This run uses the ASAP7 PDK with modified .lib files. The gates' delay, capacitance and power values were changed, so the results differ from those of the original ASAP7. The other PDK files (.lef, .gds, wire RC) are unchanged.

===== src/rtl/pipe_stage_reg_pkg.sv =====
`default_nettype none
// ============================================================================
//  Module      : pipe_pkg
//  Description : Shared pipeline definitions. Holds the packed payload struct
//                for each stage boundary and the matching NOP constant that a
//                pipe_stage_reg loads as its CLEAR_VALUE. Also holds the
//                default stall counter width.
//  Revision    : 1.0 - initial release
// ============================================================================
package pipe_pkg;

    // Default width of the saturating stall counter in each stage register.
    localparam int PIPE_CNT_W_DEFAULT = 16;

    // RV32I canonical NOP: addi x0, x0, 0.
    localparam logic [31:0] INSTR_NOP = 32'h0000_0013;
    localparam logic [6:0]  OPC_NOP   = 7'h13;

    // ------------------------------------------------------------------------
    // Control bundle carried from decode towards write-back
    // ------------------------------------------------------------------------
    typedef struct packed {
        logic       reg_write;
        logic       mem_read;
        logic       mem_write;
        logic       mem_to_reg;
        logic       branch;
        logic       jump;
        logic       alu_src;
        logic [3:0] alu_op;
    } ctrl_t;

    // All-zero control means no architectural side effect.
    localparam ctrl_t CTRL_NOP = '0;

    // ------------------------------------------------------------------------
    // IF/ID boundary
    // ------------------------------------------------------------------------
    typedef struct packed {
        logic [31:0] pc;
        logic [31:0] instr;
    } if_id_payload_t;

    localparam if_id_payload_t IF_ID_NOP = '{
        pc    : 32'h0,
        instr : INSTR_NOP
    };

    // ------------------------------------------------------------------------
    // ID/EX boundary. The opcode sits in the least significant bits so the
    // NOP bundle reads as 0x13 when truncated to a 32-bit payload.
    // ------------------------------------------------------------------------
    typedef struct packed {
        ctrl_t       ctrl;
        logic [31:0] pc;
        logic [31:0] rs1_val;
        logic [31:0] rs2_val;
        logic [31:0] imm;
        logic [4:0]  rd;
        logic [4:0]  rs1;
        logic [4:0]  rs2;
        logic [6:0]  opcode;
    } id_ex_payload_t;

    localparam id_ex_payload_t ID_EX_NOP = '{
        ctrl    : CTRL_NOP,
        pc      : 32'h0,
        rs1_val : 32'h0,
        rs2_val : 32'h0,
        imm     : 32'h0,
        rd      : 5'd0,
        rs1     : 5'd0,
        rs2     : 5'd0,
        opcode  : OPC_NOP
    };

    // ------------------------------------------------------------------------
    // EX/MEM boundary
    // ------------------------------------------------------------------------
    typedef struct packed {
        ctrl_t       ctrl;
        logic [31:0] alu_result;
        logic [31:0] store_data;
        logic [4:0]  rd;
    } ex_mem_payload_t;

    localparam ex_mem_payload_t EX_MEM_NOP = '{
        ctrl       : CTRL_NOP,
        alu_result : 32'h0,
        store_data : 32'h0,
        rd         : 5'd0
    };

    // ------------------------------------------------------------------------
    // MEM/WB boundary
    // ------------------------------------------------------------------------
    typedef struct packed {
        ctrl_t       ctrl;
        logic [31:0] wb_data;
        logic [4:0]  rd;
    } mem_wb_payload_t;

    localparam mem_wb_payload_t MEM_WB_NOP = '{
        ctrl    : CTRL_NOP,
        wb_data : 32'h0,
        rd      : 5'd0
    };

endpackage
`default_nettype wire


===== src/rtl/pipe_stage_reg_if.sv =====
`default_nettype none
// ============================================================================
//  Module      : pipe_stage_reg_if
//  Description : Handshake bundle around one pipeline stage register.
//                slave  - the stage register itself
//                master - the surrounding pipeline (upstream stage, downstream
//                         stage and hazard unit seen as one driver)
//  Signals     : flush       hazard-unit squash
//                in_valid    upstream beat present
//                in_ready    stage can accept a beat
//                in_data     upstream payload        [DATA_W]
//                out_valid   held beat present
//                out_ready   downstream consumes the beat
//                out_data    held payload            [DATA_W]
//                stall_count saturating stall cycles [CNT_W]
//  Revision    : 1.0 - initial release
// ============================================================================
interface pipe_stage_reg_if
    import pipe_pkg::*;
#(
    parameter int DATA_W = 32,
    parameter int CNT_W  = PIPE_CNT_W_DEFAULT
) ();

    logic              flush;
    logic              in_valid;
    logic              in_ready;
    logic [DATA_W-1:0] in_data;
    logic              out_valid;
    logic              out_ready;
    logic [DATA_W-1:0] out_data;
    logic [CNT_W-1:0]  stall_count;

    modport master (
        output flush,
        output in_valid,
        output in_data,
        output out_ready,
        input  in_ready,
        input  out_valid,
        input  out_data,
        input  stall_count
    );

    modport slave (
        input  flush,
        input  in_valid,
        input  in_data,
        input  out_ready,
        output in_ready,
        output out_valid,
        output out_data,
        output stall_count
    );

endinterface
`default_nettype wire


===== src/rtl/pipe_stage_reg_sat_counter.sv =====
`default_nettype none
// ============================================================================
//  Module      : pipe_sat_counter
//  Description : Up-counter that sticks at its all-ones value instead of
//                wrapping.
//  Ports       : clk    clock
//                rst    synchronous active-high reset, clears the count
//                inc    add one on this edge (ignored once saturated)
//                count  current value [CNT_W]
//  Revision    : 1.0 - initial release
// ============================================================================
module pipe_sat_counter
    import pipe_pkg::*;
#(
    parameter int CNT_W = PIPE_CNT_W_DEFAULT
) (
    input  logic             clk,
    input  logic             rst,
    input  logic             inc,
    output logic [CNT_W-1:0] count
);

    localparam logic [CNT_W-1:0] c_cnt_max = '1;
    localparam logic [CNT_W-1:0] c_cnt_one = CNT_W'(1);

    logic [CNT_W-1:0] r_count;

    always_ff @(posedge clk) begin
        if (rst) begin
            r_count <= '0;
        end else if (inc && (r_count != c_cnt_max)) begin
            r_count <= r_count + c_cnt_one;
        end
    end

    assign count = r_count;

endmodule
`default_nettype wire


===== src/rtl/pipe_stage_reg.sv =====
`default_nettype none
// ============================================================================
//  Module      : pipe_stage_reg
//  Description : Valid/ready pipeline stage register carrying a packed payload
//                between two stages. Flush squashes held beats and loads
//                CLEAR_VALUE; an optional bubble clear restores CLEAR_VALUE
//                whenever the stage drains; a saturating counter records
//                cycles the held beat was blocked downstream.
//  Build option: define PIPE_STAGE_REG_SKID_EN to add a second (skid) entry,
//                which makes in_ready a pure register output. Without it the
//                stage is a single entry and in_ready depends combinationally
//                on out_ready.
//  Ports       : clk  clock
//                rst  synchronous active-high reset
//                bus  pipe_stage_reg_if.slave (flush, in_*, out_*, stall_count)
//  Parameters  : DATA_W       payload width
//                CLEAR_VALUE  NOP/bubble payload
//                BUBBLE_CLEAR 1: out_data returns to CLEAR_VALUE on drain
//                             0: out_data keeps its last value on drain
//                CNT_W        stall counter width
//  Revision    : 1.0 - initial release
// ============================================================================
module pipe_stage_reg
    import pipe_pkg::*;
#(
    parameter int                DATA_W       = 32,
    parameter logic [DATA_W-1:0] CLEAR_VALUE  = '0,
    parameter bit                BUBBLE_CLEAR = 1'b1,
    parameter int                CNT_W        = PIPE_CNT_W_DEFAULT
) (
    input  logic             clk,
    input  logic             rst,
    pipe_stage_reg_if.slave  bus
);

    // Main entry: this is what the downstream stage sees.
    logic              r_main_valid;
    logic [DATA_W-1:0] r_main_data;

    logic              w_in_ready;
    logic              w_accept;
    logic              w_release;
    logic              w_stall;
    logic [DATA_W-1:0] w_empty_data;

    assign w_accept  = bus.in_valid & w_in_ready;
    assign w_release = r_main_valid & bus.out_ready;

    // Payload left on out_data when the main entry empties without refill.
    generate
        if (BUBBLE_CLEAR) begin : g_bubble_clear
            assign w_empty_data = CLEAR_VALUE;
        end else begin : g_bubble_hold
            assign w_empty_data = r_main_data;
        end
    endgenerate

`ifdef PIPE_STAGE_REG_SKID_EN
    // Skid entry catches the beat accepted while main is blocked, so the
    // upstream can be told "ready" one cycle ahead from a flop.
    logic              r_skid_valid;
    logic [DATA_W-1:0] r_skid_data;

    assign w_in_ready = ~r_skid_valid;

    always_ff @(posedge clk) begin
        if (rst || bus.flush) begin
            r_main_valid <= 1'b0;
            r_main_data  <= CLEAR_VALUE;
            r_skid_valid <= 1'b0;
            r_skid_data  <= CLEAR_VALUE;
        end else if (!r_main_valid) begin
            // Skid is never occupied while main is empty.
            if (w_accept) begin
                r_main_valid <= 1'b1;
                r_main_data  <= bus.in_data;
            end
        end else if (w_release) begin
            if (r_skid_valid) begin
                // Oldest waiting beat moves up; in_ready was low, so no
                // new beat can arrive on this edge.
                r_main_data  <= r_skid_data;
                r_skid_valid <= 1'b0;
                r_skid_data  <= CLEAR_VALUE;
            end else if (w_accept) begin
                r_main_data  <= bus.in_data;
            end else begin
                r_main_valid <= 1'b0;
                r_main_data  <= w_empty_data;
            end
        end else if (w_accept) begin
            r_skid_valid <= 1'b1;
            r_skid_data  <= bus.in_data;
        end
    end
`else
    // Single entry: a held beat may be replaced in the same cycle it leaves.
    assign w_in_ready = ~r_main_valid | bus.out_ready;

    always_ff @(posedge clk) begin
        if (rst || bus.flush) begin
            r_main_valid <= 1'b0;
            r_main_data  <= CLEAR_VALUE;
        end else if (w_accept) begin
            r_main_valid <= 1'b1;
            r_main_data  <= bus.in_data;
        end else if (w_release) begin
            r_main_valid <= 1'b0;
            r_main_data  <= w_empty_data;
        end
    end
`endif

    // A flushed cycle is not a stall: the held beat is discarded instead.
    assign w_stall = r_main_valid & ~bus.out_ready & ~bus.flush;

    pipe_sat_counter #(
        .CNT_W (CNT_W)
    ) u_stall_cnt (
        .clk   (clk),
        .rst   (rst),
        .inc   (w_stall),
        .count (bus.stall_count)
    );

    assign bus.in_ready  = w_in_ready;
    assign bus.out_valid = r_main_valid;
    assign bus.out_data  = r_main_data;

endmodule
`default_nettype wire


===== src/flat_wrapper.sv =====
// flat-port wrapper written by rule: the top's interface ports become plain ports
module pipe_stage_reg_flat import pipe_pkg::*;
#(
    parameter int                DATA_W       = 32,
    parameter logic [DATA_W-1:0] CLEAR_VALUE  = '0,
    parameter bit                BUBBLE_CLEAR = 1'b1,
    parameter int                CNT_W        = PIPE_CNT_W_DEFAULT
)
  (clk, rst, bus_flush, bus_in_valid, bus_in_data, bus_out_ready, bus_in_ready, bus_out_valid, bus_out_data, bus_stall_count);
  pipe_stage_reg_if #(.DATA_W(DATA_W), .CNT_W(CNT_W)) bus_i ();
  input  logic clk;
  input  logic rst;
  input wire logic [$bits(bus_i.flush)-1:0] bus_flush;
  input wire logic [$bits(bus_i.in_valid)-1:0] bus_in_valid;
  input wire logic [$bits(bus_i.in_data)-1:0] bus_in_data;
  input wire logic [$bits(bus_i.out_ready)-1:0] bus_out_ready;
  output wire logic [$bits(bus_i.in_ready)-1:0] bus_in_ready;
  output wire logic [$bits(bus_i.out_valid)-1:0] bus_out_valid;
  output wire logic [$bits(bus_i.out_data)-1:0] bus_out_data;
  output wire logic [$bits(bus_i.stall_count)-1:0] bus_stall_count;
  assign bus_i.flush = bus_flush;
  assign bus_i.in_valid = bus_in_valid;
  assign bus_i.in_data = bus_in_data;
  assign bus_i.out_ready = bus_out_ready;
  assign bus_in_ready = bus_i.in_ready;
  assign bus_out_valid = bus_i.out_valid;
  assign bus_out_data = bus_i.out_data;
  assign bus_stall_count = bus_i.stall_count;
  pipe_stage_reg #(.DATA_W(DATA_W), .CLEAR_VALUE(CLEAR_VALUE), .BUBBLE_CLEAR(BUBBLE_CLEAR), .CNT_W(CNT_W)) u_core (.clk(clk), .rst(rst), .bus(bus_i));
endmodule

===== config.mk =====
export PLATFORM = asap7
export DESIGN_NAME = pipe_stage_reg_flat
export DESIGN_NICKNAME = d
export VERILOG_FILES = /design/src/rtl/pipe_stage_reg_pkg.sv /design/src/rtl/pipe_stage_reg_if.sv /design/src/rtl/pipe_stage_reg_sat_counter.sv /design/src/rtl/pipe_stage_reg.sv /design/src/flat_wrapper.sv
export SDC_FILE = /design/constraint.sdc
export NUM_CORES = 1
export LEC_CHECK = 0
export BUFFER_PORTS_ARGS = -buffer_cell BUFx2_ASAP7_75t_R
export CORE_MARGIN = 1
export CORE_UTILIZATION = 51
export CORNER = TC
export CTS_CLUSTER_DIAMETER = 8
export DETAILED_ROUTE_END_ITERATION = 12
export PLACE_DENSITY = 0.81
export SETUP_SLACK_MARGIN = 50.0
export SLEW_MARGIN = 30
export SYNTH_ARGS = -nofsm -noshare
export SYNTH_HDL_FRONTEND = slang
export SYNTH_SLANG_ARGS = --single-unit
export TC_NLDM_LIB_FILES = /design/modified/asap7sc7p5t_AO_RVT_TT_nldm_211120.lib /design/modified/asap7sc7p5t_INVBUF_RVT_TT_nldm_220122.lib /design/modified/asap7sc7p5t_OA_RVT_TT_nldm_211120.lib /design/modified/asap7sc7p5t_SIMPLE_RVT_TT_nldm_211120.lib /design/modified/asap7sc7p5t_SEQ_RVT_TT_nldm_220123.lib
export TNS_END_PERCENT = 10

===== constraint.sdc =====
# times in ps, capacitances in fF
create_clock -name clk -period 280 [get_ports clk]
set_input_delay 56 -clock clk [delete_from_list [all_inputs] [get_ports clk]]
set_output_delay 56 -clock clk [all_outputs]
set_load 0.5 [all_outputs]

===== asap7_excerpts/config.mk =====
# Excerpt of asap7/config.mk
# The design's config.mk overrides what is set with ?=.
export DONT_USE_CELLS          = *x1p*_ASAP7* *xp*_ASAP7*
export DONT_USE_CELLS          += SDF* ICG*
export IO_PLACER_H             ?= M4
export IO_PLACER_V             ?= M5
export PLACE_DENSITY ?= 0.60
export MIN_ROUTING_LAYER       ?= M2
export MIN_CLK_ROUTING_LAYER   ?= M4
export MAX_ROUTING_LAYER       ?= M7

===== asap7_excerpts/tech.lef =====
# Excerpt of asap7/lef/asap7_tech_1x_201209.lef
LAYER M2
  TYPE ROUTING ;
  DIRECTION HORIZONTAL ;
  WIDTH 0.018 ;
  PITCH 0.045 0.036 ;
END M2
LAYER M3
  TYPE ROUTING ;
  DIRECTION VERTICAL ;
  PITCH 0.036 ;
  WIDTH 0.018 ;
END M3
LAYER M4
  TYPE ROUTING ;
  DIRECTION HORIZONTAL ;
  PITCH 0.048 ;
  WIDTH 0.024 ;
END M4
LAYER M5
  TYPE ROUTING ;
  DIRECTION VERTICAL ;
  PITCH 0.048 ;
  WIDTH 0.024 ;
END M5
LAYER M6
  TYPE ROUTING ;
  DIRECTION HORIZONTAL ;
  PITCH 0.064 ;
  WIDTH 0.032 ;
END M6
LAYER M7
  TYPE ROUTING ;
  DIRECTION VERTICAL ;
  PITCH 0.064 ;
  WIDTH 0.032 ;
  TYPE ROUTING ;
  DIRECTION VERTICAL ;
END M7
# Excerpt of asap7/lef/asap7sc7p5t_28_R_1x_220121a.lef
SITE asap7sc7p5t
  CLASS CORE ;
  SIZE 0.054 BY 0.270 ;
END asap7sc7p5t

===== asap7_excerpts/setRC.tcl =====
# Excerpt of asap7/setRC.tcl
# Resistance in kohm and capacitance in fF, per um of wire. Final timing uses extracted values instead.
set_layer_rc -layer M2 -resistance 4.62311E-02 -capacitance 1.84542E-01
set_layer_rc -layer M3 -resistance 3.63251E-02 -capacitance 1.53955E-01
set_layer_rc -layer M4 -resistance 2.03083E-02 -capacitance 1.89434E-01
set_layer_rc -layer M5 -resistance 1.93005E-02 -capacitance 1.71593E-01
set_layer_rc -layer M6 -resistance 1.18619E-02 -capacitance 1.76146E-01
set_layer_rc -layer M7 -resistance 1.25311E-02 -capacitance 1.47030E-01
set_wire_rc -signal -resistance 3.23151E-02 -capacitance 1.73323E-01
set_wire_rc -clock -resistance 5.13971E-02 -capacitance 1.44549E-01

===== asap7_excerpts/modified/cells.lib =====
/* modified .lib (not the original values) */
/* Excerpt of the modified library that the flow read. It holds, for a selection of cell families,
   the type with the most instances after synthesis of the first run. It also covers part of the
   worst setup path after synthesis of the first run. Delay tables are given for some arcs of that
   path, cut to the rows and columns near its slews and loads. Further tables are examples, with
   their first few index points only. All files have the units and conditions of the first. Other
   cells, attributes and tables are omitted. */
/* /design/modified/asap7sc7p5t_AO_RVT_TT_nldm_211120.lib (modified) */
library (asap7sc7p5t_AO_RVT_TT_nldm_211120) {
  delay_model : table_lookup;
  capacitive_load_unit (1,ff);
  leakage_power_unit : "1pW";
  time_unit : "1ps";
  voltage_unit : "1V";
  input_threshold_pct_fall : 50;
  input_threshold_pct_rise : 50;
  nom_voltage : 0.7;
  output_threshold_pct_fall : 50;
  output_threshold_pct_rise : 50;
  slew_lower_threshold_pct_fall : 10;
  slew_lower_threshold_pct_rise : 10;
  slew_upper_threshold_pct_fall : 90;
  slew_upper_threshold_pct_rise : 90;
  lu_table_template (delay_template_7x7_x1) {
    variable_1 : input_net_transition;
    variable_2 : total_output_net_capacitance;
  }
  power_lut_template (power_template_7x7_x1) {
    variable_1 : input_transition_time;
    variable_2 : total_output_net_capacitance;
  }
  cell (AO32x1_ASAP7_75t_R) {
    area : 0.11664;
    leakage_power () {
      value : 203.401;
    }
    pin (Y) {
      direction : output;
      function : "(A1 * A2 * A3) + (B1 * B2)";
      max_capacitance : 46.08;
      timing () {
        related_pin : "A1";
        timing_sense : positive_unate;
        timing_type : combinational;
        cell_rise (delay_template_7x7_x1) {
          index_1 ("5, 10, 20");
          index_2 ("0.72, 1.44");
          values ( \
            "15.197, 17.7175", \
            "16.0852, 18.6425", \
            "18.1922, 20.7428" \
          );
        }
      }
      internal_power () {
        related_pin : "B2";
        when : "(!A1 * !A2 * !A3 * B1)";
        rise_power (power_template_7x7_x1) {
          index_1 ("5, 10, 20");
          index_2 ("0.72, 1.44");
          values ( \
            "0.0883504, 0.0915547", \
            "0.0861797, 0.0893471", \
            "0.0828489, 0.0852147" \
          );
        }
      }
    }
    pin (A1) {
      direction : input;
      capacitance : 0.572735;
      rise_capacitance : 0.568303;
      fall_capacitance : 0.572735;
    }
    pin (A2) {
      direction : input;
      capacitance : 0.475234;
      rise_capacitance : 0.475234;
      fall_capacitance : 0.471027;
    }
    pin (A3) {
      direction : input;
      capacitance : 0.530473;
      rise_capacitance : 0.530473;
      fall_capacitance : 0.525598;
    }
    pin (B1) {
      direction : input;
      capacitance : 0.505078;
      rise_capacitance : 0.505078;
      fall_capacitance : 0.505062;
    }
    pin (B2) {
      direction : input;
      capacitance : 0.457292;
      rise_capacitance : 0.457292;
      fall_capacitance : 0.45084;
    }
  }
}
/* /design/modified/asap7sc7p5t_INVBUF_RVT_TT_nldm_220122.lib (modified) */
library (asap7sc7p5t_INVBUF_RVT_TT_nldm_211120) {
  lu_table_template (delay_template_7x7_x1) {
    variable_1 : input_net_transition;
    variable_2 : total_output_net_capacitance;
  }
  cell (BUFx2_ASAP7_75t_R) {
    area : 0.0729;
    leakage_power () {
      value : 129.605;
    }
    pin (Y) {
      direction : output;
      function : "A";
      max_capacitance : 92.16;
      timing () {
        related_pin : "A";
        timing_sense : positive_unate;
        timing_type : combinational;
        cell_rise (delay_template_7x7_x1) {
          index_1 ("5, 10, 20");
          index_2 ("1.44, 2.88");
          values ( \
            "15.768, 18.8551", \
            "17.4231, 20.4454", \
            "20.4311, 23.4738" \
          );
        }
      }
    }
    pin (A) {
      direction : input;
      capacitance : 0.502222;
      rise_capacitance : 0.502222;
      fall_capacitance : 0.502176;
    }
  }
  cell (INVx1_ASAP7_75t_R) {
    area : 0.04374;
    leakage_power () {
      value : 66.5064;
    }
    pin (Y) {
      direction : output;
      function : "!A";
      max_capacitance : 46.08;
      timing () {
        related_pin : "A";
        timing_sense : negative_unate;
        timing_type : combinational;
        cell_rise (delay_template_7x7_x1) {
          index_1 ("5, 10");
          index_2 ("0.72, 1.44, 2.88");
          values ( \
            "8.42672, 12.0063, 19.0021", \
            "10.6132, 14.1714, 21.1217" \
          );
        }
      }
    }
    pin (A) {
      direction : input;
      capacitance : 0.489743;
      rise_capacitance : 0.489743;
      fall_capacitance : 0.489521;
    }
  }
}
/* /design/modified/asap7sc7p5t_OA_RVT_TT_nldm_211120.lib (modified) */
library (asap7sc7p5t_OA_RVT_TT_nldm_211120) {
  lu_table_template (delay_template_7x7_x1) {
    variable_1 : input_net_transition;
    variable_2 : total_output_net_capacitance;
  }
  cell (OAI21x1_ASAP7_75t_R) {
    area : 0.11664;
    leakage_power () {
      value : 154.094;
    }
    pin (Y) {
      direction : output;
      function : "(!A1 * !A2) + (!B)";
      max_capacitance : 46.08;
      timing () {
        related_pin : "A1";
        timing_sense : negative_unate;
        timing_type : combinational;
        cell_rise (delay_template_7x7_x1) {
          index_1 ("5, 10, 20");
          index_2 ("0.72, 1.44");
          values ( \
            "13.2244, 16.8722", \
            "15.1662, 18.8506", \
            "19.1939, 23.0694" \
          );
        }
      }
    }
    pin (A1) {
      direction : input;
      capacitance : 1.20139;
      rise_capacitance : 1.20139;
      fall_capacitance : 1.18481;
    }
    pin (A2) {
      direction : input;
      capacitance : 1.0287;
      rise_capacitance : 1.0287;
      fall_capacitance : 1.02862;
    }
    pin (B) {
      direction : input;
      capacitance : 1.35075;
      rise_capacitance : 1.34843;
      fall_capacitance : 1.35075;
    }
  }
}
/* /design/modified/asap7sc7p5t_SIMPLE_RVT_TT_nldm_211120.lib (modified) */
library (asap7sc7p5t_SIMPLE_RVT_TT_nldm_211120) {
  lu_table_template (delay_template_7x7_x1) {
    variable_1 : input_net_transition;
    variable_2 : total_output_net_capacitance;
  }
  power_lut_template (power_template_7x7_x1) {
    variable_1 : input_transition_time;
    variable_2 : total_output_net_capacitance;
  }
  cell (AND2x2_ASAP7_75t_R) {
    area : 0.08748;
    leakage_power () {
      value : 142.297;
    }
    pin (Y) {
      direction : output;
      function : "(A * B)";
      max_capacitance : 92.16;
      internal_power () {
        related_pin : "B";
        rise_power (power_template_7x7_x1) {
          index_1 ("5, 10, 20");
          index_2 ("1.44, 2.88");
          values ( \
            "0.257393, 0.269045", \
            "0.252421, 0.263946", \
            "0.243466, 0.250154" \
          );
        }
      }
    }
    pin (A) {
      direction : input;
      capacitance : 0.410827;
      rise_capacitance : 0.410827;
      fall_capacitance : 0.399588;
    }
    pin (B) {
      direction : input;
      capacitance : 0.447374;
      rise_capacitance : 0.447121;
      fall_capacitance : 0.447374;
    }
  }
  cell (AND3x2_ASAP7_75t_R) {
    area : 0.10206;
    pin (Y) {
      direction : output;
      function : "(A * B * C)";
      max_capacitance : 92.16;
      timing () {
        related_pin : "B";
        timing_sense : positive_unate;
        timing_type : combinational;
        cell_fall (delay_template_7x7_x1) {
          index_1 ("10, 20, 40");
          index_2 ("1.44, 2.88, 5.76");
          values ( \
            "22.6164, 26.0102, 32.1493", \
            "26.9165, 30.4117, 36.564", \
            "34.2617, 37.8937, 44.1272" \
          );
        }
      }
    }
    pin (A) {
      direction : input;
      capacitance : 0.501889;
      rise_capacitance : 0.500791;
      fall_capacitance : 0.501889;
    }
    pin (B) {
      direction : input;
      capacitance : 0.468184;
      rise_capacitance : 0.468184;
      fall_capacitance : 0.458464;
    }
    pin (C) {
      direction : input;
      capacitance : 0.496497;
      rise_capacitance : 0.496497;
      fall_capacitance : 0.486086;
    }
  }
  cell (NAND2x1_ASAP7_75t_R) {
    area : 0.08748;
    leakage_power () {
      value : 116.781;
    }
    pin (Y) {
      direction : output;
      function : "(!A) + (!B)";
      max_capacitance : 46.08;
      timing () {
        related_pin : "A";
        timing_sense : negative_unate;
        timing_type : combinational;
        cell_rise (delay_template_7x7_x1) {
          index_1 ("5, 10");
          index_2 ("0.72, 1.44");
          values ( \
            "9.13185, 11.7403", \
            "10.6414, 13.3355" \
          );
        }
      }
    }
    pin (A) {
      direction : input;
      capacitance : 0.930772;
      rise_capacitance : 0.930772;
      fall_capacitance : 0.896733;
    }
    pin (B) {
      direction : input;
      capacitance : 0.930911;
      rise_capacitance : 0.929512;
      fall_capacitance : 0.930911;
    }
  }
  cell (NOR2x1_ASAP7_75t_R) {
    area : 0.08748;
    leakage_power () {
      value : 68.9328;
    }
    pin (Y) {
      direction : output;
      function : "(!A * !B)";
      max_capacitance : 46.08;
      timing () {
        related_pin : "A";
        timing_sense : negative_unate;
        timing_type : combinational;
        cell_rise (delay_template_7x7_x1) {
          index_1 ("5, 10");
          index_2 ("0.72, 1.44");
          values ( \
            "9.97086, 12.985", \
            "11.5862, 14.6242" \
          );
        }
      }
    }
    pin (A) {
      direction : input;
      capacitance : 0.75102;
      rise_capacitance : 0.722807;
      fall_capacitance : 0.75102;
    }
    pin (B) {
      direction : input;
      capacitance : 0.762885;
      rise_capacitance : 0.762885;
      fall_capacitance : 0.761033;
    }
  }
  cell (OR4x1_ASAP7_75t_R) {
    area : 0.10206;
    leakage_power () {
      value : 101.263;
    }
    pin (Y) {
      direction : output;
      function : "(A) + (B) + (C) + (D)";
      max_capacitance : 46.08;
      timing () {
        related_pin : "D";
        timing_sense : positive_unate;
        timing_type : combinational;
        cell_fall (delay_template_7x7_x1) {
          index_1 ("20, 40");
          index_2 ("1.44, 2.88, 5.76");
          values ( \
            "52.79, 60.7726, 74.1374", \
            "56.9044, 64.8466, 78.2073" \
          );
        }
      }
    }
    pin (A) {
      direction : input;
      capacitance : 0.482902;
      rise_capacitance : 0.482902;
      fall_capacitance : 0.479923;
    }
    pin (B) {
      direction : input;
      capacitance : 0.447003;
      rise_capacitance : 0.43827;
      fall_capacitance : 0.447003;
    }
    pin (C) {
      direction : input;
      capacitance : 0.443699;
      rise_capacitance : 0.434993;
      fall_capacitance : 0.443699;
    }
    pin (D) {
      direction : input;
      capacitance : 0.459458;
      rise_capacitance : 0.449382;
      fall_capacitance : 0.459458;
    }
  }
  cell (OR4x2_ASAP7_75t_R) {
    area : 0.11664;
    pin (Y) {
      direction : output;
      function : "(A) + (B) + (C) + (D)";
      max_capacitance : 92.16;
      timing () {
        related_pin : "C";
        timing_sense : positive_unate;
        timing_type : combinational;
        cell_fall (delay_template_7x7_x1) {
          index_1 ("20, 40, 80");
          index_2 ("1.44, 2.88, 5.76, 11.52");
          values ( \
            "57.8947, 63.5827, 72.5624, 87.0778", \
            "62.5495, 68.2428, 77.201, 91.7314", \
            "70.9492, 76.8332, 85.9821, 100.624" \
          );
        }
      }
    }
    pin (A) {
      direction : input;
      capacitance : 0.481344;
      rise_capacitance : 0.481344;
      fall_capacitance : 0.480522;
    }
    pin (B) {
      direction : input;
      capacitance : 0.446777;
      rise_capacitance : 0.437285;
      fall_capacitance : 0.446777;
    }
    pin (C) {
      direction : input;
      capacitance : 0.444142;
      rise_capacitance : 0.434925;
      fall_capacitance : 0.444142;
    }
    pin (D) {
      direction : input;
      capacitance : 0.458248;
      rise_capacitance : 0.448282;
      fall_capacitance : 0.458248;
    }
  }
  cell (OR5x1_ASAP7_75t_R) {
    area : 0.11664;
    pin (Y) {
      direction : output;
      function : "(A) + (B) + (C) + (D) + (E)";
      max_capacitance : 46.08;
      timing () {
        related_pin : "E";
        timing_sense : positive_unate;
        timing_type : combinational;
        cell_fall (delay_template_7x7_x1) {
          index_1 ("20, 40, 80");
          index_2 ("1.44, 2.88");
          values ( \
            "64.0585, 72.8672", \
            "67.9841, 76.7803", \
            "73.9508, 82.8699" \
          );
        }
      }
    }
    pin (A) {
      direction : input;
      capacitance : 0.418495;
      rise_capacitance : 0.418495;
      fall_capacitance : 0.417391;
    }
    pin (B) {
      direction : input;
      capacitance : 0.38043;
      rise_capacitance : 0.371106;
      fall_capacitance : 0.38043;
    }
    pin (C) {
      direction : input;
      capacitance : 0.379085;
      rise_capacitance : 0.369494;
      fall_capacitance : 0.379085;
    }
    pin (D) {
      direction : input;
      capacitance : 0.379595;
      rise_capacitance : 0.370203;
      fall_capacitance : 0.379595;
    }
    pin (E) {
      direction : input;
      capacitance : 0.409815;
      rise_capacitance : 0.399742;
      fall_capacitance : 0.409815;
    }
  }
}
/* /design/modified/asap7sc7p5t_SEQ_RVT_TT_nldm_220123.lib (modified) */
library (asap7sc7p5t_SEQ_RVT_TT_nldm_220123) {
  lu_table_template (delay_template_7x7) {
    variable_1 : input_net_transition;
    variable_2 : total_output_net_capacitance;
  }
  power_lut_template (passive_power_template_7x1) {
    variable_1 : input_transition_time;
  }
  cell (DFFHQNx1_ASAP7_75t_R) {
    area : 0.2916;
    leakage_power () {
      value : 344.606;
    }
    pin (QN) {
      direction : output;
      function : "IQN";
      max_capacitance : 46.08;
      timing () {
        related_pin : "CLK";
        timing_sense : non_unate;
        timing_type : rising_edge;
        cell_fall (delay_template_7x7) {
          index_1 ("5, 10, 20");
          index_2 ("2.88, 5.76");
          values ( \
            "46.5665, 56.3832", \
            "47.9396, 57.7567", \
            "50.5239, 60.3434" \
          );
        }
      }
    }
    pin (CLK) {
      direction : input;
      capacitance : 0.455747;
      rise_capacitance : 0.455488;
      fall_capacitance : 0.455747;
      internal_power () {
        when : "(!D * !QN)";
        fall_power (passive_power_template_7x1) {
          index_1 ("5, 10");
          values ( \
            "0.436116, 0.433508" \
          );
        }
      }
    }
    pin (D) {
      direction : input;
      capacitance : 0.536469;
      rise_capacitance : 0.536469;
      fall_capacitance : 0.533478;
    }
    ff (IQN,IQNN) {
      clocked_on : "CLK";
      next_state : "!D";
    }
  }
}

# results with the modified .lib
# Yosys cells after proc, flatten, opt, wreduce, memory -nomap -nowiden
# Cells that the tools add are included.
dict set report op_classes {
  n_addsub 1
  eq_ne 1
  mux 4
  bitwise 8
  n_reduce_logical 3
}
# op count
set op_table {}
lappend op_table {{$mux W32} 2}
lappend op_table {{$add A16 B1 Y16 const B} 1}
lappend op_table {{$ne A16 B16 Y1 const B} 1}
lappend op_table {{$and A1 B1 Y1} 4}
lappend op_table {{$not A1 Y1} 3}
lappend op_table {{$mux W1} 2}
lappend op_table {{$reduce_bool A2 Y1} 1}
lappend op_table {{$logic_and A1 B1 Y1} 1}
lappend op_table {{$logic_or A1 B1 Y1} 1}
lappend op_table {{$or A1 B1 Y1} 1}
dict set report totals {
  reg_bits 49
  inputBits 37
  output_inout_bits 50
  word_cells 20
}

# Depth between registers and ports, before layout
# Gate-level depths: netlist of the first run.
dict set report depth {
  ltp_word 4
  mapped_depth 6
  ltp_nobuf 4
}

# Modules after synthesis
# Synthesis of the first run repeated with hierarchy kept, for this count alone.
dict set report hier_totals {
  hier_cells 213
  area_unflattened_um2 30.108
}
# mod instances cells_each area_each_um2 seq_area_each_um2
set modules_own_cells {}
lappend modules_own_cells {pipe_stage_reg 1 118 16.957 9.623}
lappend modules_own_cells {pipe_sat_counter 1 95 13.151 4.666}

# Least setup slack after synthesis of the first run
# OpenSTA, ideal clock, no wires.
dict set report synth_timing {
  path_kind {register -> register}
  start {register u_core.u_stall_cnt.r_count[2], in the netlist u_core.u_stall_cnt.count[2]}
  end {register u_core.u_stall_cnt.r_count[8], in the netlist u_core.u_stall_cnt.count[8]}
  setup_ps 4.8
  t_arrival_ps 266.1
  t_required_ps 275.2
  setup_slack_ps 9.2
  stages_incl_launch_ff 5
  n_path_buf 0
  synth_period_minus_slack_ps 270.8
  cell_sequence {DFFHQNx1 -> OR4x2 -> OR5x1 -> OR4x1 -> AND3x2}
}
dict set report synth_via {
  elab_chain_cells 2
  word_cells_on_any_way 3
  cone_classes {1 x add/sub; 1 x eq/ne; 1 x reduce/logical}
}
# element line_no
set synth_lines {}
lappend synth_lines {{from (decl)} pipe_stage_reg_sat_counter.sv:26} ;# logic [CNT_W-1:0] r_count;
lappend synth_lines {{from (signal assigned)} pipe_stage_reg_sat_counter.sv:32} ;# r_count <= r_count + c_cnt_one;
lappend synth_lines {{branches (longest 2 deep; another with $add A16 B1 Y16)} n/a}
# Parallel ways; which one is timed is not known.
# A chain may end at the register's enable or synchronous reset.

# Final worst setup path of the first run
dict set report layout_timing {
  start {register u_core.u_stall_cnt.r_count[3], in the netlist u_core.u_stall_cnt.count[3]}
  end {register u_core.u_stall_cnt.r_count[10], in the netlist u_core.u_stall_cnt.count[10]}
}
# Same word-level chain as after synthesis.

# Use of the excerpt's cells after synthesis of the first run
# lib_cell count area_um2
set synth_cell_usage {}
lappend synth_cell_usage {INVx1 52 2.274}
lappend synth_cell_usage {DFFHQNx1 49 14.288}
lappend synth_cell_usage {AND2x2 34 2.974}
lappend synth_cell_usage {AO32x1 32 3.732}
lappend synth_cell_usage {BUFx2 17 1.239}
lappend synth_cell_usage {OR4x1 10 1.021}
lappend synth_cell_usage {OAI21x1 5 0.583}
lappend synth_cell_usage {NOR2x1 5 0.437}
lappend synth_cell_usage {OR5x1 4 0.467}
lappend synth_cell_usage {NAND2x1 2 0.175}
lappend synth_cell_usage {OR4x2 1 0.117}
lappend synth_cell_usage {AND3x2 1 0.102}
lappend synth_cell_usage {{other types (13)} 38 4.359}
lappend synth_cell_usage {total 250 31.770}

# Slew, load and delay along the worst setup path after synthesis of the first run
# OpenSTA, ideal clock, no wires.
dict set report synth_launch {
  path_kind {register -> register}
  launch_clk_at_ps 0.0
}
# lib_cell pins edges in_slew_ps load_cap_fF cell_delay_ps t_out_ps
set synth_path_arcs {}
lappend synth_path_arcs {DFFHQNx1 CLK->QN rise->fall 0.0 3.17 46.2 46.2}
lappend synth_path_arcs {OR4x2 C->Y fall->fall 29.1 3.89 68.8 115.0}
lappend synth_path_arcs {OR5x1 E->Y fall->fall 31.6 1.92 69.3 184.3}
lappend synth_path_arcs {OR4x1 D->Y fall->fall 30.3 1.56 55.5 239.9}
lappend synth_path_arcs {AND3x2 B->Y fall->fall 24.2 0.53 26.2 266.1}
dict set report synth_path_end {
  t_arrival_ps 266.1
  t_required_ps 275.2
  setup_slack_ps 9.2
}

# results with the modified .lib
==> metrics.md, run 1 <==
| Metric | Value |
|---|---|
| Run status | complete, no violations |
| Max cap viols | 0 |
| Yosys Warn Count | 1 |
| Post-DP Area | between 40 and 50 sq um |
| Placed cells | 397 |
| Worst r2r path cells | 4 |
| H-tree levels | 2 |
| Final nets | a little under 400 |
| Req. time, crit path | between 300 and 400 ps |
| Post-place setup slack | -8.08 ps |
| Share of cells above drive strength 1 | a little under half |
| Yosys reg bits | about 50 |
| Port Buf Inserts | 86 |
| CTS tree | done |
| Clk pin slew, worst setup/hold paths | approximately 38 ps |
| Most common cell in the netlist | INVx1 |
| Fill cells | around 320 |
| First-pass GRT wire length | 1060 um |
| DRC | 0 |
| Final Instance Count excl. Fillers | 412 |
| Avg Inst Size Synth | about 0.13 sq um |
| Post-route cell area | about 42 sq um |
| Worst-Margin Slew | around 75 ps |
| P&R area growth vs syn | 31.2% |
| Core ar. | ~59 sq um |
| Worst-skew pair later-pin latency | slightly above 50 ps |
| Routed wire length per instance | roughly 1.6 um |
| Die H | 9.89 um |
| Synth area leaders | DFFHQNx1, AO32x1, AND2x2, INVx1, BUFx2 |
| Synth cell types | 25 |
| Period Utilization, post-route | between 90% and 100% |
| Number of global-route vias before repair | about 2400 |
| Hold_ws | between 20 and 25 ps |
| Sequential cell area fraction in the yosys report | 45.0% |
| Power consumption | 300 uW |
| Power Dens Cells | between 7000 and 8000 nW/um^2 |
| Final Hold Vio Count | 0 |
| Post-synthesis net count | 287 |
| Yosys top cell area share | between 40% and 50% |
| CTS buffer count | 5 |
| Period minus WS final | about 260 ps |
| Startpoint type of the worst setup path | flip-flop |
| Synth area leader | DFFHQNx1 |
| Largest net degree at the start of global routing | 34 |
| Initial Utilization | between 50% and 60% |
| Hold WC Path Type | in -> reg |
| Die area | roughly 100 sq um |
| Gpl congestion | between 0.5 and 0.6 |
| First-pass iteration count of the detailed router | 4 |
| Worst EP arrival | 294 ps |
| Finished Core Util | a little over two thirds |
| All-layer global routing usage | 8.33% |
| Dpl hpwl | about 510 um |
| CTS Root Cell | BUFx2 |
| ANT nets after route | 0 |
| Vias | around 2600 |
| # IOs | 87 |
| Final wirelength | approximately 670 um |
| Post-Syn Area | around 32 sq um |
| Worst vdd ir | roughly 2.1 mV |
| Vias per cell | 6.39 |
| Sum Neg Setup Slack | 0 ps |
| Worst Hold Depth | 2 |
| Total grt overflow | 0 |
| Final setup violation count | 0 |
| 1st-iter DRT viols | 90 |
| Cells after Synth | between 200 and 300 |
| Ys flop type | DFFHQNx1 |
| Sink Count | 49 |
| Crit end category | flip-flop |
| Slew margin rel. | 76.6% |
| Leak Pwr | 49.0 nW |
| RSZ-0062 raised after global routing | true |
| # diodes | 0 |
| CP max FO | 7 |
| Clock buffer depth | 2 |
| Die width | slightly below 10 um |
| Critical path type | reg -> reg |
| Rows | 28 |
| CTS Hold Bufs | 0 |
| Synth async-reset ratio | 0% |
| Slew Limit Fails | 0 |
| Clock skew | 5.66 ps |
| Achievable Freq | around 3900 MHz |
| Final WS setup | roughly 25 ps |
| Top post-synthesis cells by count | INVx1, DFFHQNx1, AND2x2 |
## what timing repair did
action                                  in CTS  in global routing
gates resized for setup                      1                  1
endpoints found under the setup margin      15                 16
pin swaps                                    7                  5
setup buffers                                7                  2
## registers in the layout, indices dropped and copies added, names as in the netlist
signal                    count
u_core.bus.out_valid          1
u_core.u_stall_cnt.count     16
u_core.bus.out_data          32
## per-layer routing
layer / GRT usage [%] / up-vias / wire length [um]
M7: 0 / - / 0
M6: 0 / 0 / 0
M5: 4.13 / 0 / 46
M4: 3.27 / 55 / 70
M3: 15.1 / 175 / 308
M2: 18.6 / 1331 / 248
M1: - / 1072 / -
## final cells by class
type	instances	area [sq um]	area share [%]
sequential	49	14.3	34.3
clock buffer	5	0.365	0.875
tap	56	1.63	3.92
inverter	52	2.27	5.46
timing repair buffer	117	9.04	21.7
multi-input combinational	132	14.0	33.6
clock inverter	1	0.0729	0.175
## cells in the final DEF (no fill, tap or decap), drive strengths merged
cell	instances
OA211	1
OR3	4
NAND2	2
NOR3	3
OR2	2
OR5	4
OA21	2
AOI21	7
INV	53
AOI211	2
AND3	6
AO32	32
AND2	34
AO21	6
OAI21	5
OR4	11
BUF	122
AND5	1
AND4	2
DFFHQN	49
OA31	2
NOR2	6
## report_power, final
group	switching [mW]	internal, mW
clock	0.0589	0.0288
combinational	0.0197	0.0314
sequential	0.00114	0.160
## final timing paths
kind                                                           startpoint                                   endpoint  slack (ps)
worst max-delay path             u_core.u_stall_cnt.count[3]$_SDFFE_PP0P_  u_core.u_stall_cnt.count[10]$_SDFFE_PP0P_          25
worst min-delay path                                                  rst  u_core.u_stall_cnt.count[15]$_SDFFE_PP0P_          21
worst max register to register   u_core.u_stall_cnt.count[3]$_SDFFE_PP0P_  u_core.u_stall_cnt.count[10]$_SDFFE_PP0P_          25
worst min register to register  u_core.u_stall_cnt.count[15]$_SDFFE_PP0P_  u_core.u_stall_cnt.count[15]$_SDFFE_PP0P_          46
## critical path, stage by stage (launching register included)
cell and delay (ps):
DFFHQNx1 46, OR4x2 67, OR5x1 75, OAI21x1 23, AND3x1 31
## kinds of logic after synthesis
group | synth area share (%)
compound gates | 21.3
buf+inv | 11.1
simple gates | 22.7
flops | 45.0
Note: power is estimated with default switching activity, not from simulation.
==> run 2, diff against run 1 <==
CORE_ASPECT_RATIO = 1.5   (was default)
PLACE_DENSITY = 0.9   (was 0.81)
# results with the modified .lib
==> run 2 against run 1 <==
  * Total power rose by 2.4%
  * Via count fell by 2.3%
  * Register-to-register slack got worse by 14 ps
  * Fmax fell by 5.3%
  * Worst setup slack got worse by 14 ps
  * Global-route usage shrank 0.068 points
  * First-iteration DRC count shrank 64%
  * Sequential cell count stayed put
  * Sequential power about the same
  * Clock power rose by 10%
  * Hold slack worse by 0.20 ps
==> metrics.md, run 2 (synthesized netlist as in run 1, its figures left out) <==
| Metric | Value |
|---|---|
| Int Pwr | 223 uW (+1.0%) |
| Finished Core Util | 69.3% (-1.1 points) |
| DRC | 0 (unchanged) |
| Req. time, crit path | 316 ps (-2 ps) |
| Period minus WS final | 269 ps (+14.1 ps) |
| Final setup violation count | 0 (unchanged) |
| CTS Root Cell | BUFx2 |
| ANT nets after route | 0 (unchanged) |
| Rows | 35 (+25%) |
| Clock skew | 6.54 ps (+0.882 ps) |
| 1st-iter DRT viols | 32 (-64%) |
| Switching share of power | 27.6% (+1.0 points) |
| Period Utilization, post-route | 96.2% (+5.1 points) |
| Achievable Freq | 3710 MHz (-5.3%) |
| Top Metal Used | M5 |
| Max cap viols | 0 (unchanged) |
| # diodes | 0 (unchanged) |
| Gate power share | 16.2% (-0.8 points) |
| H-tree levels | 2 (unchanged) |
| Final wirelength | 660 um (-2.1%) |
| Die H | 11.7 um (+18%) |
| Worst EP arrival | 306 ps (+12 ps) |
| Crit end category | flip-flop |
| Routed wire length per instance | 1.56 um (-4.4%) |
| Dpl hpwl | 513 um (about the same) |
| Worst-skew pair later-pin latency | 51 ps (about the same) |
| Leak Pwr | 48.3 nW (-1.5%) |
| Power Dens Cells | 7370 nW/um^2 (+2.3%) |
| Total grt overflow | 0 (unchanged) |
| Sink Count | 49 (unchanged) |
| CTS buffer count | 5 (unchanged) |
| M2 wire length | 226 um (-8.9%) |
| All-layer global routing usage | 8.26% (-0.068 points) |
| Commonest non-fill, non-tap cell in the layout | BUFx2 |
| Gpl congestion | 0.557 (+7.1%) |
| # IOs | 87 (unchanged) |
| Worst vdd ir | 2.65 mV (+24%) |
| Port Buf Inserts | 86 (unchanged) |
| RSZ-0062 raised after global routing | true |
| P&R area growth vs syn | 31.3% |
| Worst r2r path cells | 4 (unchanged) |
| Run status | complete, no violations |
| M3 wire length | 318 um (+3.2%) |
| Hold_sp | rst |
| Reg2Reg Launch Point | u_core.u_stall_cnt.count[4]$_SDFFE_PP0P_ |
| CTS tree | done |
| Die width | 8.44 um (-15%) |
| Sequential group share of total power | 52.4% (-1.4 points) |
| Clock buffer depth | 2 (unchanged) |
| First-pass iteration count of the detailed router | 3 (-1) |
| Worst Hold Depth | 2 (unchanged) |
| Vias per cell | 6.09 (-4.6%) |
| Initial Utilization | 52.8% (-0.91 points) |
| Most frequent cells in the layout | BUFx2, INVx1, DFFHQNx1 |
| Clock share of power | 31.4% (+2.2 points) |
| Die area | 98.5 sq um (+0.67%) |
| Core ar. | 60.2 sq um (+1.7%) |
| Seq. cell area | 14.3 sq um (unchanged) |
| Startpoint type of the worst setup path | flip-flop |
| Share of cells above drive strength 1 | 46.6% (-0.88 points) |
| Flip-flop count of the largest register after layout | 32 (unchanged) |
| Number of global-route vias before repair | 2490 (+2.4%) |
| Largest net degree at the start of global routing | 34 (unchanged) |
| Power consumption | 308 uW (+2.4%) |
| Sw Pwr | 84.8 uW (+6.4%) |
| M4 wire len | 74 um (+5.7%) |
| Slew Limit Fails | 0 (unchanged) |
| First-pass GRT wire length | 1060 um (+0.19%) |
| Slew margin rel. | 59.0% (-18 points) |
| Multi-input combinational cell area | 14.0 sq um (-0.10%) |
| Worst-Margin Slew | 131 ps (+56.3 ps) |
| CTS Hold Bufs | 0 (unchanged) |
| Worst hold endpoint | u_core.u_stall_cnt.count[15]$_SDFFE_PP0P_ |
| Hold WC Path Type | in -> reg |
| R2R setup slack | 11 ps (-14 ps) |
| Vias | 2572 (-2.3%) |
| CP max FO | 5 (-2) |
| Fill cells | 295 (-7.5%) |
| Clk pin slew, worst setup/hold paths | 41 ps (+3 ps) |
| Reg-to-Reg End | u_core.u_stall_cnt.count[14]$_SDFFE_PP0P_ |
| Critical path type | reg -> reg |
| Final nets | 388 (-1.5%) |
| Final Hold Vio Count | 0 (unchanged) |
## run 2: changes by cell type in the layout (fill, tap and decap cells not counted), sizes merged
cell  before  now
BUF      122  116
INV       53   55
## run 2: final cells by class
class / count / share of cell area [%]
tap: 70 / 4.89
inverter: 52 / 5.49
sequential: 49 / 34.2
clock inverter: 3 / 0.594
clock buffer: 5 / 0.874
multi-input combinational: 132 / 33.5
timing repair buffer: 111 / 20.4
## run 2: worst max-delay path by stage
stage / startpoint / endpoint / slack [ps] / cells past startpoint
floorplan: u_core.u_stall_cnt.count[10]$_SDFFE_PP0P_ / u_core.u_stall_cnt.count[14]$_SDFFE_PP0P_ / 13 / 4
global placement: bus_flush / u_core.u_stall_cnt.count[4]$_SDFFE_PP0P_ / -3 / 6
detailed placement: bus_flush / u_core.u_stall_cnt.count[4]$_SDFFE_PP0P_ / -5 / 6
CTS: u_core.u_stall_cnt.count[2]$_SDFFE_PP0P_ / u_core.u_stall_cnt.count[14]$_SDFFE_PP0P_ / 6 / 4
global route: u_core.u_stall_cnt.count[4]$_SDFFE_PP0P_ / u_core.u_stall_cnt.count[14]$_SDFFE_PP0P_ / 8 / 4
finish: u_core.u_stall_cnt.count[4]$_SDFFE_PP0P_ / u_core.u_stall_cnt.count[14]$_SDFFE_PP0P_ / 11 / 4
## run 2: metal layers
| layer | global-route usage (%) | vias to the layer above |
|---|---|---|
| M3 | 17.1 | 168 |
| M5 | 3.50 | 0 |
| M2 | 16.9 | 1304 |
| M6 | 0 | 0 |
| M1 | - | 1062 |
| M7 | 0 | - |
| M4 | 2.83 | 38 |
## run 2: what timing repair did
item,4_1_cts,5_1_grt
setup buffers,0,7
endpoints found under the setup margin,17,17
pin swaps,4,4
gates resized for setup,0,2
## run 2: stage by stage
step           std cells  instance area, sq um  setup WS (ps)  TNS (ps)  hold slack (ps)
3_5_place_dp         407                  40.5          -5.34     -10.6             47.1
2_1_floorplan        250                  31.8           12.7         0             43.1
4_1_cts              415                  41.1           6.10         0             20.4
6_report             422                  41.7           10.7         0             21.0
5_1_grt              422                  41.7           8.20         0             19.1
3_3_place_gp         407                  40.5          -3.00     -5.75             45.7
## run 2: critical path: stages, from the launching register on
cell      delay, ps
DFFHQNx1         56
OR4x1            64
OR4x1            54
OR5x1            65
OAI21x1          15
## run 2: power by group through the flow
stage          clock, mW  combinational (mW)  sequential (mW)
6_report          0.0965              0.0498            0.161
4_1_cts           0.0983              0.0494            0.161
5_1_grt            0.103              0.0522            0.161
2_1_floorplan          0              0.0290            0.169
3_3_place_gp           0              0.0489            0.169
3_5_place_dp           0              0.0492            0.169
==> run 3, diff against run 2 <==
CORE_UTILIZATION = 40   (was 51)
PLACE_DENSITY = 0.76   (was 0.9)
# results with the modified .lib
==> run 3 against run 2 <==
  * Non-clock buffer count is the same
  * Critical endpoint unchanged
  * Highest routed layer unchanged
  * Design area grew 1.1%
  * Critical path depth is the same
  * Clock power grew 23%
==> metrics.md, run 3 (synthesized netlist as in run 1, its figures left out) <==
| Metric | Value |
|---|---|
| Clk pin slew, worst setup/hold paths | 25 ps (-16 ps) |
| Port Buf Inserts | 86 (unchanged) |
| Worst-Margin Slew | 76.9 ps (-54.3 ps) |
| Achievable Freq | 3790 MHz (+2.1%) |
| Critical path type | reg -> reg |
| Clock buffer depth | 2 (unchanged) |
| Number of global-route vias before repair | 2497 (+0.28%) |
| DRC | 0 (unchanged) |
| Worst-skew pair later-pin latency | 53 ps (about the same) |
| CTS buffer count | 5 (unchanged) |
| Total grt overflow | 0 (unchanged) |
| Largest net degree at the start of global routing | 34 (unchanged) |
| Vias per cell | 5.81 (-4.6%) |
| Leak Pwr | 48.6 nW (+0.58%) |
| Power Dens Cells | 7830 nW/um^2 (+6.2%) |
| First-pass GRT wire length | 1060 um (unchanged) |
| Hold WC Path Type | in -> reg |
| Run status | complete, no violations |
| Max cap viols | 0 (unchanged) |
| All-layer global routing usage | 6.69% (-1.6 points) |
| Final setup violation count | 0 (unchanged) |
| Die width | 9.28 um (+9.9%) |
| Vias | 2512 (-2.3%) |
| Crit end category | flip-flop |
| CTS tree | done |
| Setup crit start | u_core.u_stall_cnt.count[2]$_SDFFE_PP0P_ |
| Flip-flop count of the largest register after layout | 32 (unchanged) |
| Most frequent cells in the layout | BUFx2, INVx1, DFFHQNx1 |
| CTS Hold Bufs | 0 (unchanged) |
| Routed wire length per instance | 1.48 um (-5.1%) |
| Reg2Reg Launch Point | u_core.u_stall_cnt.count[2]$_SDFFE_PP0P_ |
| Slew margin rel. | 76.0% (+17 points) |
| Post-DP Area | 41.2 sq um (+1.7%) |
| Gpl congestion | 0.527 (-5.4%) |
| H-tree levels | 2 (unchanged) |
| Rows | 40 (+14%) |
| Req. time, crit path | 322 ps (+5 ps) |
| Die area | 120 sq um (+22%) |
| Final Hold Vio Count | 0 (unchanged) |
| Period Utilization, post-route | 94.2% (-2.0 points) |
| Initial Utilization | 40.7% (-12 points) |
| Commonest non-fill, non-tap cell in the layout | BUFx2 |
| Final nets | 388 (unchanged) |
| Die H | 12.9 um (+11%) |
| Worst vdd ir | 2.76 mV (+4.3%) |
| CP max FO | 6 (+1) |
| Share of cells above drive strength 1 | 46.0% (-0.57 points) |
| P&R area growth vs syn | 32.8% |
| Core ar. | 78.1 sq um (+30%) |
| Hold_sp | rst |
| Period minus WS final | 264 ps (-5.49 ps) |
| Dpl hpwl | 500 um (-2.6%) |
| # IOs | 87 (unchanged) |
| Sink Count | 49 (unchanged) |
| ANT nets after route | 0 (unchanged) |
| CTS Root Cell | BUFx4 |
| Worst EP arrival | 305 ps (about the same) |
| 1st-iter DRT viols | 36 (+13%) |
| Sum Neg Setup Slack | 0 ps (unchanged) |
| Slew Limit Fails | 0 (unchanged) |
| Startpoint type of the worst setup path | flip-flop |
| Clock skew | 2.93 ps (-3.61 ps) |
| # diodes | 0 (unchanged) |
| Post-route cell area | 42.2 sq um (+1.1%) |
| First-pass iteration count of the detailed router | 3 (unchanged) |
| RSZ-0062 raised after global routing | true |
| Final wirelength | 641 um (-2.9%) |
## run 3: layer usage
| metal | GRT usage (%) | share of wire [%] | wire (um) | up-vias |
|---|---|---|---|---|
| M7 | 0 | 0 | 0 | - |
| M6 | 0 | 0 | 0 | 0 |
| M5 | 3.47 | 6.6 | 42 | 0 |
| M4 | 2.51 | 8.1 | 52 | 43 |
| M3 | 13.5 | 47 | 304 | 142 |
| M2 | 13.4 | 38 | 242 | 1265 |
| M1 | - | - | - | 1062 |
## run 3: final timing paths
path	cells after the start	slack, ps	end
worst max-delay path	4	16	u_core.u_stall_cnt.count[14]$_SDFFE_PP0P_
worst min-delay path	2	22	u_core.u_stall_cnt.count[15]$_SDFFE_PP0P_
worst max register to register	4	16	u_core.u_stall_cnt.count[14]$_SDFFE_PP0P_
worst min register to register	1	47	u_core.u_stall_cnt.count[9]$_SDFFE_PP0P_
## run 3: repair_timing
action,CTS,global route
setup buffers,0,3
setup endpoints to repair,16,16
resized for setup,0,0
pin swaps,4,3
## run 3: metrics by stage
step	setup slack (ps)	power (mW)	utilization [%]	instances	hold WS [ps]
floorplan	12.7	0.198	-	250	43.1
global placement	-4.58	0.218	52.7	421	46.4
detailed placement	-6.63	0.218	52.7	421	47.2
CTS	10.5	0.332	53.7	429	21.3
global route	9.39	0.341	54.0	432	19.9
finish	16.2	0.330	54.0	432	22.3
## run 3: area by class of cell
| type | instances | area (sq um) |
|---|---|---|
| Fill cell | 436 | 36.0 |
| Sequential cell | 49 | 14.3 |
| Multi-Input combinational cell | 132 | 14.0 |
| Timing Repair Buffer | 111 | 8.57 |
| Tap cell | 80 | 2.33 |
| Inverter | 52 | 2.27 |
| Clock buffer | 5 | 0.510 |
| Clock inverter | 3 | 0.248 |
## run 3: report_power, final
part           total (mW)  switching [mW]  internal, mW
clock               0.119          0.0657        0.0529
sequential          0.162         0.00117         0.161
combinational      0.0497          0.0190        0.0306
## run 3: critical path, cell delays in order (launching register included)
cell and delay (ps):
DFFHQNx1 51, OR4x2 66, OR4x1 56, OR5x1 65
OAI21x1 14
